`src/rtl/rr_arbiter.sv`:
```
// Round-robin arbiter with a registered one-hot grant, binary index and holder run-length counter.
// Build option RR_ARB_HOLD_EN: lock mode, where the holder keeps the grant until it releases or hits MAX_HOLD.
module rr_arbiter #(
  parameter int N        = 4,
  parameter int IDXW     = 2,
  parameter int MAX_HOLD = 8
) (
  input  logic            clk,
  input  logic            rst,
  input  logic [N-1:0]    req,
  output logic [N-1:0]    gnt,
  output logic [IDXW-1:0] gnt_idx,
  output logic            gnt_vld,
  output logic [7:0]      busy_cnt
);

  // state | meaning
  // IDLE  | no requester was seen at the last edge, gnt = 0
  // GRANT | exactly one requester owns the shared line

  if (N < 2 || N > 16 || IDXW != $clog2(N) || MAX_HOLD < 0 || MAX_HOLD > 255) begin : g_bad_param
    $error("rr_arbiter: illegal parameter combination");
  end

  typedef enum logic {IDLE = 1'b0, GRANT = 1'b1} state_t;

  state_t          state_q, state_d;
  logic [IDXW-1:0] ptr_q, ptr_d;
  logic [N-1:0]    gnt_q, gnt_d;
  logic [IDXW-1:0] idx_q, idx_d;
  logic [7:0]      busy_q, busy_d;

  logic [IDXW-1:0] win_idx;
  logic            win_found;
  logic            keep;

  // First set request bit at or after ptr, wrapping past N-1; ptr is always < N.
  always_comb begin
    logic [IDXW-1:0] cand;
    win_idx   = '0;
    win_found = 1'b0;
    cand      = '0;
    for (int k = 0; k < N; k++) begin
      cand = IDXW'((int'(ptr_q) + k) % N);
      if (!win_found && req[cand]) begin
        win_found = 1'b1;
        win_idx   = cand;
      end
    end
  end

`ifdef RR_ARB_HOLD_EN
  logic hold_req;
  logic others_req;
  logic force_rel;

  always_comb begin
    hold_req   = |(gnt_q & req);
    others_req = |(req & ~gnt_q);
    force_rel  = (MAX_HOLD != 0) && (busy_q == 8'(MAX_HOLD)) && others_req;
    keep       = (state_q == GRANT) && hold_req && !force_rel;
  end
`else
  always_comb begin
    keep = 1'b0;
  end
`endif

  // State register
  always_ff @(posedge clk) begin
    if (rst) begin
      state_q <= IDLE;
      ptr_q   <= '0;
      gnt_q   <= '0;
      idx_q   <= '0;
      busy_q  <= '0;
    end else begin
      state_q <= state_d;
      ptr_q   <= ptr_d;
      gnt_q   <= gnt_d;
      idx_q   <= idx_d;
      busy_q  <= busy_d;
    end
  end

  // Next-state logic
  always_comb begin
    state_d = state_q;
    ptr_d   = ptr_q;
    gnt_d   = '0;
    idx_d   = '0;
    busy_d  = '0;
    case (state_q)
      IDLE:  state_d = (|req) ? GRANT : IDLE;
      GRANT: state_d = (|req) ? GRANT : IDLE;
      default: state_d = IDLE;
    endcase
    if (|req) begin
      if (keep) begin
        gnt_d = gnt_q;
        idx_d = idx_q;
      end else begin
        gnt_d[win_idx] = 1'b1;
        idx_d          = win_idx;
        ptr_d          = (int'(win_idx) == N - 1) ? '0 : win_idx + 1'b1;
      end
      // Run length restarts whenever ownership changes, including idle -> grant.
      if (gnt_d == gnt_q) begin
        busy_d = (busy_q == 8'hFF) ? busy_q : busy_q + 8'd1;
      end else begin
        busy_d = 8'd1;
      end
    end
  end

  // Output logic
  always_comb begin
    gnt      = (state_q == GRANT) ? gnt_q : '0;
    gnt_idx  = (state_q == GRANT) ? idx_q : '0;
    gnt_vld  = |gnt;
    busy_cnt = busy_q;
  end

`ifndef SYNTHESIS
  always_ff @(posedge clk) begin
    if (!rst) begin
      assert ($onehot0(gnt_d));
      assert ((gnt_d & ~req) == '0);
      assert (int'(ptr_q) < N);
    end
  end
`endif

endmodule

```
`config.mk`:
```
export PLATFORM = asap7
export DESIGN_NAME = rr_arbiter
export DESIGN_NICKNAME = d
export VERILOG_FILES = /design/src/rtl/rr_arbiter.sv
export SDC_FILE = /design/constraint.sdc
export NUM_CORES = 1
export LEC_CHECK = 0
export BUFFER_PORTS_ARGS = -buffer_cell BUFx2_ASAP7_75t_R
export CAP_MARGIN = 10
export CORE_UTILIZATION = 48
export CORNER = TC
export DETAILED_ROUTE_END_ITERATION = 16
export GPL_TIMING_DRIVEN = 0
export PLACE_DENSITY = 0.75
export SLEW_MARGIN = 40
export SYNTH_ARGS = -nofsm -noshare
export SYNTH_HDL_FRONTEND = slang
export SYNTH_SLANG_ARGS = --single-unit
export TNS_END_PERCENT = 5
```
`constraint.sdc`:
```
# times in ps, capacitances in fF
create_clock -name clk -period 240 [get_ports clk]
set_clock_uncertainty 10 [all_clocks]
set_input_delay 12 -clock clk [delete_from_list [all_inputs] [get_ports clk]]
set_output_delay 12 -clock clk [all_outputs]
set_load 0.5 [all_outputs]
```
`asap7_excerpts/config.mk`:
```
# From asap7/config.mk (excerpt)
# A value set with ?= is a default, which the design's own settings replace.
export DONT_USE_CELLS          = *x1p*_ASAP7* *xp*_ASAP7*
export DONT_USE_CELLS          += SDF* ICG*
export IO_PLACER_H             ?= M4
export IO_PLACER_V             ?= M5
export PLACE_DENSITY ?= 0.60
export MIN_ROUTING_LAYER       ?= M2
export MIN_CLK_ROUTING_LAYER   ?= M4
export MAX_ROUTING_LAYER       ?= M7
```
`asap7_excerpts/tech.lef`:
```
# From asap7/lef/asap7_tech_1x_201209.lef (excerpt)
LAYER M2
  TYPE ROUTING ;
  DIRECTION HORIZONTAL ;
  WIDTH 0.018 ;
  PITCH 0.045 0.036 ;
END M2
LAYER M3
  TYPE ROUTING ;
  DIRECTION VERTICAL ;
  PITCH 0.036 ;
  WIDTH 0.018 ;
END M3
LAYER M4
  TYPE ROUTING ;
  DIRECTION HORIZONTAL ;
  PITCH 0.048 ;
  WIDTH 0.024 ;
END M4
LAYER M5
  TYPE ROUTING ;
  DIRECTION VERTICAL ;
  PITCH 0.048 ;
  WIDTH 0.024 ;
END M5
LAYER M6
  TYPE ROUTING ;
  DIRECTION HORIZONTAL ;
  PITCH 0.064 ;
  WIDTH 0.032 ;
END M6
LAYER M7
  TYPE ROUTING ;
  DIRECTION VERTICAL ;
  PITCH 0.064 ;
  WIDTH 0.032 ;
  TYPE ROUTING ;
  DIRECTION VERTICAL ;
END M7
# From asap7/lef/asap7sc7p5t_28_R_1x_220121a.lef (excerpt)
SITE asap7sc7p5t
  CLASS CORE ;
  SIZE 0.054 BY 0.270 ;
END asap7sc7p5t
```
`asap7_excerpts/setRC.tcl`:
```
# From asap7/setRC.tcl (excerpt)
# Resistance in kohm and capacitance in fF, per um of wire. Final timing uses extracted values instead.
set_layer_rc -layer M2 -resistance 4.62311E-02 -capacitance 1.84542E-01
set_layer_rc -layer M3 -resistance 3.63251E-02 -capacitance 1.53955E-01
set_layer_rc -layer M4 -resistance 2.03083E-02 -capacitance 1.89434E-01
set_layer_rc -layer M5 -resistance 1.93005E-02 -capacitance 1.71593E-01
set_layer_rc -layer M6 -resistance 1.18619E-02 -capacitance 1.76146E-01
set_layer_rc -layer M7 -resistance 1.25311E-02 -capacitance 1.47030E-01
set_wire_rc -signal -resistance 3.23151E-02 -capacitance 1.73323E-01
set_wire_rc -clock -resistance 5.13971E-02 -capacitance 1.44549E-01
```
`asap7_excerpts/cells.lib`:
```
/* Parts of the Liberty data used for synthesis and timing (excerpt, values as in the source).
   Cells: for some kinds of gate, the type with the most instances after synthesis. Some cells of
   the worst setup path after synthesis are included. Delay tables are given for some arcs of that
   path, cut to the rows and columns near its slews and loads. Of an arc's conditions, only those
   that set its delay on the path are kept. All files have the units and conditions of the first.
   Other cells, attributes and tables are omitted. */
/* asap7/lib/NLDM/asap7sc7p5t_AO_RVT_TT_nldm_211120.lib.gz */
library (asap7sc7p5t_AO_RVT_TT_nldm_211120) {
  delay_model : table_lookup;
  capacitive_load_unit (1,ff);
  leakage_power_unit : "1pW";
  time_unit : "1ps";
  voltage_unit : "1V";
  input_threshold_pct_fall : 50;
  input_threshold_pct_rise : 50;
  nom_temperature : 25;
  nom_voltage : 0.7;
  output_threshold_pct_fall : 50;
  output_threshold_pct_rise : 50;
  slew_lower_threshold_pct_fall : 10;
  slew_lower_threshold_pct_rise : 10;
  slew_upper_threshold_pct_fall : 90;
  slew_upper_threshold_pct_rise : 90;
  operating_conditions (PVT_0P7V_25C) {
    process : 1;
    temperature : 25;
    voltage : 0.7;
  }
  lu_table_template (delay_template_7x7_x1) {
    variable_1 : input_net_transition;
    variable_2 : total_output_net_capacitance;
  }
  cell (AO211x2_ASAP7_75t_R) {
    area : 0.23328;
    pin (Y) {
      direction : output;
      function : "(A1 * A2) + (B) + (C)";
      max_capacitance : 92.16;
      timing () {
        related_pin : "C";
        timing_sense : positive_unate;
        timing_type : combinational;
        when : "(A1 * !A2 * !B)";
        cell_rise (delay_template_7x7_x1) {
          index_1 ("10, 20, 40");
          index_2 ("1.44, 2.88, 5.76, 11.52");
          values ( \
            "22.8735, 26.5072, 32.8108, 44.5207", \
            "26.2996, 29.9172, 36.2178, 47.943", \
            "32.4685, 36.096, 42.4712, 54.2034" \
          );
        }
      }
    }
    pin (A1) {
      direction : input;
      capacitance : 0.904652;
    }
    pin (A2) {
      direction : input;
      capacitance : 0.85239;
    }
    pin (B) {
      direction : input;
      capacitance : 0.820134;
    }
    pin (C) {
      direction : input;
      capacitance : 0.859869;
    }
  }
}
/* asap7/lib/NLDM/asap7sc7p5t_INVBUF_RVT_TT_nldm_220122.lib.gz */
library (asap7sc7p5t_INVBUF_RVT_TT_nldm_211120) {
  cell (INVx1_ASAP7_75t_R) {
    area : 0.04374;
    leakage_power () {
      value : 51.1588;
    }
    pin (Y) {
      direction : output;
      function : "!A";
      max_capacitance : 46.08;
    }
    pin (A) {
      direction : input;
      capacitance : 0.619928;
    }
  }
}
/* asap7/lib/NLDM/asap7sc7p5t_OA_RVT_TT_nldm_211120.lib.gz */
library (asap7sc7p5t_OA_RVT_TT_nldm_211120) {
  lu_table_template (delay_template_7x7_x1) {
    variable_1 : input_net_transition;
    variable_2 : total_output_net_capacitance;
  }
  cell (OA211x2_ASAP7_75t_R) {
    area : 0.11664;
    pin (Y) {
      direction : output;
      function : "(A1 * B * C) + (A2 * B * C)";
      max_capacitance : 92.16;
      timing () {
        related_pin : "B";
        timing_sense : positive_unate;
        timing_type : combinational;
        when : "(A1 * !A2 * C)";
        cell_rise (delay_template_7x7_x1) {
          index_1 ("5, 10, 20");
          index_2 ("1.44, 2.88, 5.76");
          values ( \
            "26.8818, 31.0281, 37.9467", \
            "28.1596, 32.3016, 39.224", \
            "30.5514, 34.6914, 41.607" \
          );
        }
      }
    }
    pin (A1) {
      direction : input;
      capacitance : 0.488092;
    }
    pin (A2) {
      direction : input;
      capacitance : 0.516908;
    }
    pin (B) {
      direction : input;
      capacitance : 0.393812;
    }
    pin (C) {
      direction : input;
      capacitance : 0.404454;
    }
  }
}
/* asap7/lib/NLDM/asap7sc7p5t_SEQ_RVT_TT_nldm_220123.lib */
library (asap7sc7p5t_SEQ_RVT_TT_nldm_220123) {
  lu_table_template (delay_template_7x7) {
    variable_1 : input_net_transition;
    variable_2 : total_output_net_capacitance;
  }
  cell (DFFHQNx1_ASAP7_75t_R) {
    area : 0.2916;
    leakage_power () {
      value : 229.737;
    }
    pin (QN) {
      direction : output;
      function : "IQN";
      max_capacitance : 46.08;
      timing () {
        related_pin : "CLK";
        timing_sense : non_unate;
        timing_type : rising_edge;
        cell_fall (delay_template_7x7) {
          index_1 ("5, 10");
          index_2 ("1.44, 2.88, 5.76, 11.52");
          values ( \
            "50.6291, 58.9449, 71.3712, 92.0028", \
            "52.3665, 60.6831, 73.1098, 93.7363" \
          );
        }
      }
    }
    pin (CLK) {
      direction : input;
      capacitance : 0.474736;
    }
    pin (D) {
      direction : input;
      capacitance : 0.558822;
    }
    ff (IQN,IQNN) {
      clocked_on : "CLK";
      next_state : "!D";
    }
  }
}
/* asap7/lib/NLDM/asap7sc7p5t_SIMPLE_RVT_TT_nldm_211120.lib.gz */
library (asap7sc7p5t_SIMPLE_RVT_TT_nldm_211120) {
  lu_table_template (delay_template_7x7_x1) {
    variable_1 : input_net_transition;
    variable_2 : total_output_net_capacitance;
  }
  cell (AND3x1_ASAP7_75t_R) {
    area : 0.08748;
    leakage_power () {
      value : 100.76;
    }
    pin (Y) {
      direction : output;
      function : "(A * B * C)";
      max_capacitance : 46.08;
      timing () {
        related_pin : "B";
        timing_sense : positive_unate;
        timing_type : combinational;
        cell_rise (delay_template_7x7_x1) {
          index_1 ("20, 40, 80");
          index_2 ("0.72, 1.44");
          values ( \
            "26.3619, 30.0796", \
            "30.2558, 34.1009", \
            "36.0929, 39.9638" \
          );
        }
      }
    }
    pin (A) {
      direction : input;
      capacitance : 0.589755;
    }
    pin (B) {
      direction : input;
      capacitance : 0.553015;
    }
    pin (C) {
      direction : input;
      capacitance : 0.55229;
    }
  }
  cell (AND4x2_ASAP7_75t_R) {
    area : 0.11664;
    pin (Y) {
      direction : output;
      function : "(A * B * C * D)";
      max_capacitance : 92.16;
      timing () {
        related_pin : "B";
        timing_sense : positive_unate;
        timing_type : combinational;
        cell_rise (delay_template_7x7_x1) {
          index_1 ("20, 40");
          index_2 ("1.44, 2.88");
          values ( \
            "37.5603, 42.3004", \
            "42.3381, 47.066" \
          );
        }
      }
    }
    pin (A) {
      direction : input;
      capacitance : 0.594102;
    }
    pin (B) {
      direction : input;
      capacitance : 0.551155;
    }
    pin (C) {
      direction : input;
      capacitance : 0.548683;
    }
    pin (D) {
      direction : input;
      capacitance : 0.565816;
    }
  }
  cell (NAND2x1_ASAP7_75t_R) {
    area : 0.08748;
    pin (Y) {
      direction : output;
      function : "(!A) + (!B)";
      max_capacitance : 46.08;
      timing () {
        related_pin : "A";
        timing_sense : negative_unate;
        timing_type : combinational;
        cell_rise (delay_template_7x7_x1) {
          index_1 ("40, 80");
          index_2 ("0.72, 1.44");
          values ( \
            "21.3315, 25.3203", \
            "29.1912, 34.8475" \
          );
        }
      }
    }
    pin (A) {
      direction : input;
      capacitance : 0.990183;
    }
    pin (B) {
      direction : input;
      capacitance : 0.990331;
    }
  }
  cell (NOR2x1_ASAP7_75t_R) {
    area : 0.08748;
    leakage_power () {
      value : 82.0628;
    }
    pin (Y) {
      direction : output;
      function : "(!A * !B)";
      max_capacitance : 46.08;
    }
    pin (A) {
      direction : input;
      capacitance : 1.00136;
    }
    pin (B) {
      direction : input;
      capacitance : 1.01718;
    }
  }
}
```
# The excerpt's cells in the synthesized netlist
[synth_cell_usage]
columns = ["cell_type", "count", "total_area_um2"]
rows = [
  ["DFFHQNx1", 17, 4.957],
  ["INVx1", 16, 0.700],
  ["NOR2x1", 12, 1.050],
  ["AND3x1", 11, 0.962],
  ["OA211x2", 4, 0.467],
  ["NAND2x1", 4, 0.350],
  ["AND4x2", 2, 0.233],
  ["AO211x2", 1, 0.233],
  ["types not in the excerpt (21)", 34, 3.907],
  ["total", 101, 12.860],
]

# Cell delays on the worst setup path before layout
# OpenSTA, ideal clock, no wires.
[synth_launch]
kind = "register to register"
launch_clock_arrival_ps = 0.0
[synth_path_arcs]
columns = ["cell_type", "arc", "edges", "input_slew_ps", "fanout", "load_cap_fF", "cell_delay_ps", "t_out_ps"]
rows = [
  ["DFFHQNx1", "CLK->QN", "rise->fall", 0.0, 5, 3.75, 61.0, 61.0],
  ["NAND2x1", "A->Y", "fall->rise", 40.5, 1, 0.39, 19.6, 80.6],
  ["OA211x2", "B->Y", "rise->rise", 18.7, 3, 2.05, 32.0, 112.6],
  ["OA21x2", "A2->Y", "rise->rise", 17.1, 6, 3.99, 30.3, 142.9],
  ["AND3x1", "B->Y", "rise->rise", 23.4, 1, 0.86, 27.8, 170.7],
  ["AO211x2", "C->Y", "rise->rise", 14.2, 8, 4.96, 32.5, 203.2],
  ["AND4x2", "B->Y", "rise->rise", 28.0, 1, 0.56, 36.6, 239.7],
]
[synth_capture]
arrival_ps = 239.7
required_time_ps = 209.5
setup_slack_ps = -30.2

==> impl_metrics.csv <==
group,metric,value,unit
layout,final_core_util,69.42,%
placed_design,io_buffer_count,20,
routing,m2_length,85,um
power,clkPwrFrac,19.1,%
timing,slew_viol_final,0,
power,net-switching-power,0.00006582,W
placed_design,dp_hpwl,165.1,um
power,netSwitchingFraction,29.88,%
yosys,synth_area_per_cell,0.1273,um^2
global_routing,overflow,0,
timing,final_hold_viol_count,0,
yosys,ys_seq_area_share,38.55,%
routing,first_pass_iters,2,
yosys,syn_area,12.86,um^2
timing,grt_setup_unrepaired,"yes",
placed_design,gp_congestion,0.4804,
power,p_int,0.0001544,W
power,peakVddDrop,6.653,mV
clock_tree,cts_buffers,3,
clock_tree,cts_buffer_depth,2,
setup_path,critical_path_class,"reg2reg",
timing,setup_viol,8,
timing,period_needed,269.6,ps
layout,area_growth,34.58,%
routing,routed_wirelength,224,um
timing,finalHoldWorstSlack,9.910,ps
layout,fill_cells,135,
routing,viasPerCell,5.587,
yosys,netlist_instances,101,
power,power_frac_comb,35.0,%
power,seqPwrFrac,45.9,%
yosys,ys_ff_latch,17,
placed_design,dp.cells,157,
status,status,"complete, but fails checks",
yosys,yosys_warnings,1,
yosys,synth_top_area_share,38.55,%
routing,drtIter0Drc,25,
layout,drive_above_1_share,46.85,%
routing,wl_per_cell,1.251,um
global_routing,grt_pass1_vias,985,
setup_path,cp_max_fo,8,
status,violations,"negative setup slack",
clock_tree,clk_latency,44,ps
layout,nets,150,
setup_path,worstPathArrival,295,ps
placed_design,pre_cts_slack,-41.61,ps
clock_tree,cts_tree,"done",
layout,n_antenna_cell,0,
clock_tree,cts-root-buf,"BUFx2",
global_routing,grt_pass1_wl,387,um
clock_tree,cts_max_level,1,
floorplan,rows,18,
routing,postRouteAntennaNets,0,
timing,fmax,3709,MHz
floorplan,fp.dieArea,51.48,um^2
yosys,synth_most_common_cell,"DFFHQNx1",
setup_path,end_kind,"flip-flop",
layout,final_cells,179,
floorplan,core_area,24.93,um^2
setup_path,cp-start-kind,"flip-flop",
routing,vias,1000,
yosys,yosys.cell_types.count,29,
clock_tree,cts_sinks,17,
hold_path,hold_class,"in2reg",
timing,slew_headroom,83.57,%
floorplan,io_pins,21,
job,cap_violations,0,
yosys,async_flop_share,0,%
timing,fin_crit_sh,112.3,%
floorplan,die-height,7.175,um
setup_path,required,265,ps
global_routing,grt_max_degree,11,
yosys,synthTopCellsByCount,"17 x DFFHQNx1, 16 x INVx1, 12 x NOR2x1, 11 x AND3x1",
yosys,syn-num-nets,107,
routing,wl_m4,21,um
floorplan,die_w,7.175,um
power,p_leak,15.46,nW
routing,drc_errors,0,
global_routing,track_usage,5.791,%
yosys,synth-main-ff-cell,"DFFHQNx1",
timing,worst_slack,-29.64,ps
yosys,synth.area.top_cells,"DFFHQNx1 39%, NOR2x1 8.2%, AND3x1 7.5%",
yosys,synth_top_cell_by_area,"DFFHQNx1",
power,power.total,0.0002203,W
routing,dr_wl_m3,111,um
clock_tree,clk_pin_slew,28,ps
timing,worstMarginPinSlew,52.56,ps
power,powerDensity,12730,mW/mm^2
floorplan,start_util,51.58,%
-- through the flow --
step,setup TNS [ps],instance area [um^2]
2_1_floorplan,-162.7,12.87
3_3_place_gp,-257.2,15.38
3_5_place_dp,-272.6,15.38
4_1_cts,-189.3,16.84
5_1_grt,-240.1,17.31
6_report,-183.7,17.31
-- kinds of logic (layout without fill, tap and decap cells) --
family / count (synthesis) / in the layout / synth area share [%]
compound gates: 19 / 19 / 18.14
xor+xnor: 4 / 4 / 5.102
buf+inv: 18 / 60 / 6.576
flops: 17 / 17 / 38.55
simple gates: 43 / 43 / 31.63
-- cells in the final DEF, fill, tap and decap left out, types with 3 or more instances in the layout --
cell type and count:
NAND2x1 4, BUFx2 31, NOR2x1 12, DFFHQNx1 17, INVx1 15, AND2x2 4
OA211x2 4, BUFx3 11, XNOR2x2 3, AND3x1 11, AO21x1 4
-- repair_timing --
action / 4_1_cts / 5_1_grt
resized for setup: 1 / 3
setup buffers: 9 / 4
setup endpoints to repair: 8 / 9
hold buffers: 5 / 0
pin swaps: 12 / 9
hold endpoints to repair: 7 / 0
-- layout make-up --
type                       count  area, um^2  share of cell area (%)
tap                           36       1.050                   6.066
timing repair buffer          38       3.076                   17.78
buffer                         2      0.1458                  0.8425
inverter                      16      0.7144                   4.128
sequential                    17       4.957                   28.64
multi-input combinational     66       7.071                   40.86
clock buffer                   4      0.2916                   1.685
-- critical path: stages, from the launching register on --
cell and delay (ps):
DFFHQNx1 72, NAND2x1 12, OA211x2 40, OAI21x1 20, AND3x1 29, AO211x2 36, AND4x2 39
-- path summary, 6_finish.rpt --
path                              start                  endpoint  slack, ps  cells after the start
hold / removal                   req[2]     ptr_q[1]$_SDFFE_PP0P_         10                      4
setup / recovery  ptr_q[0]$_SDFFE_PP0P_  busy_cnt[5]$_SDFFE_PP0N_        -30                      6
setup reg to reg  ptr_q[0]$_SDFFE_PP0P_  busy_cnt[5]$_SDFFE_PP0N_        -30                      6
hold reg to reg   ptr_q[1]$_SDFFE_PP0P_     ptr_q[1]$_SDFFE_PP0P_         68                      3
-- routing by layer --
layer	share of wire [%]	GRT usage, %	vias up
M2	38	11.48	514
M7	0	0	-
M4	9.4	2.978	13
M3	50	12.01	49
M1	-	-	424
M6	0	0	0
M5	2.7	1.775	0
-- power by group through the flow --
stage | registers [W] | logic [W] | clock network (W)
2_1_floorplan | 0.000105 | 0.0000439 | 0
3_3_place_gp | 0.000106 | 0.0000543 | 0
3_5_place_dp | 0.000106 | 0.0000547 | 0
4_1_cts | 0.000101 | 0.0000689 | 0.0000428
5_1_grt | 0.000102 | 0.0000804 | 0.0000451
6_report | 0.000101 | 0.0000770 | 0.0000421
-- state kept, by name (all words and copies together), names as in the netlist --
signal	flops
busy_cnt	8
gnt_q	4
idx_q	2
ptr_q	2
state_q	1
Note: power is estimated with default switching activity, not from simulation.
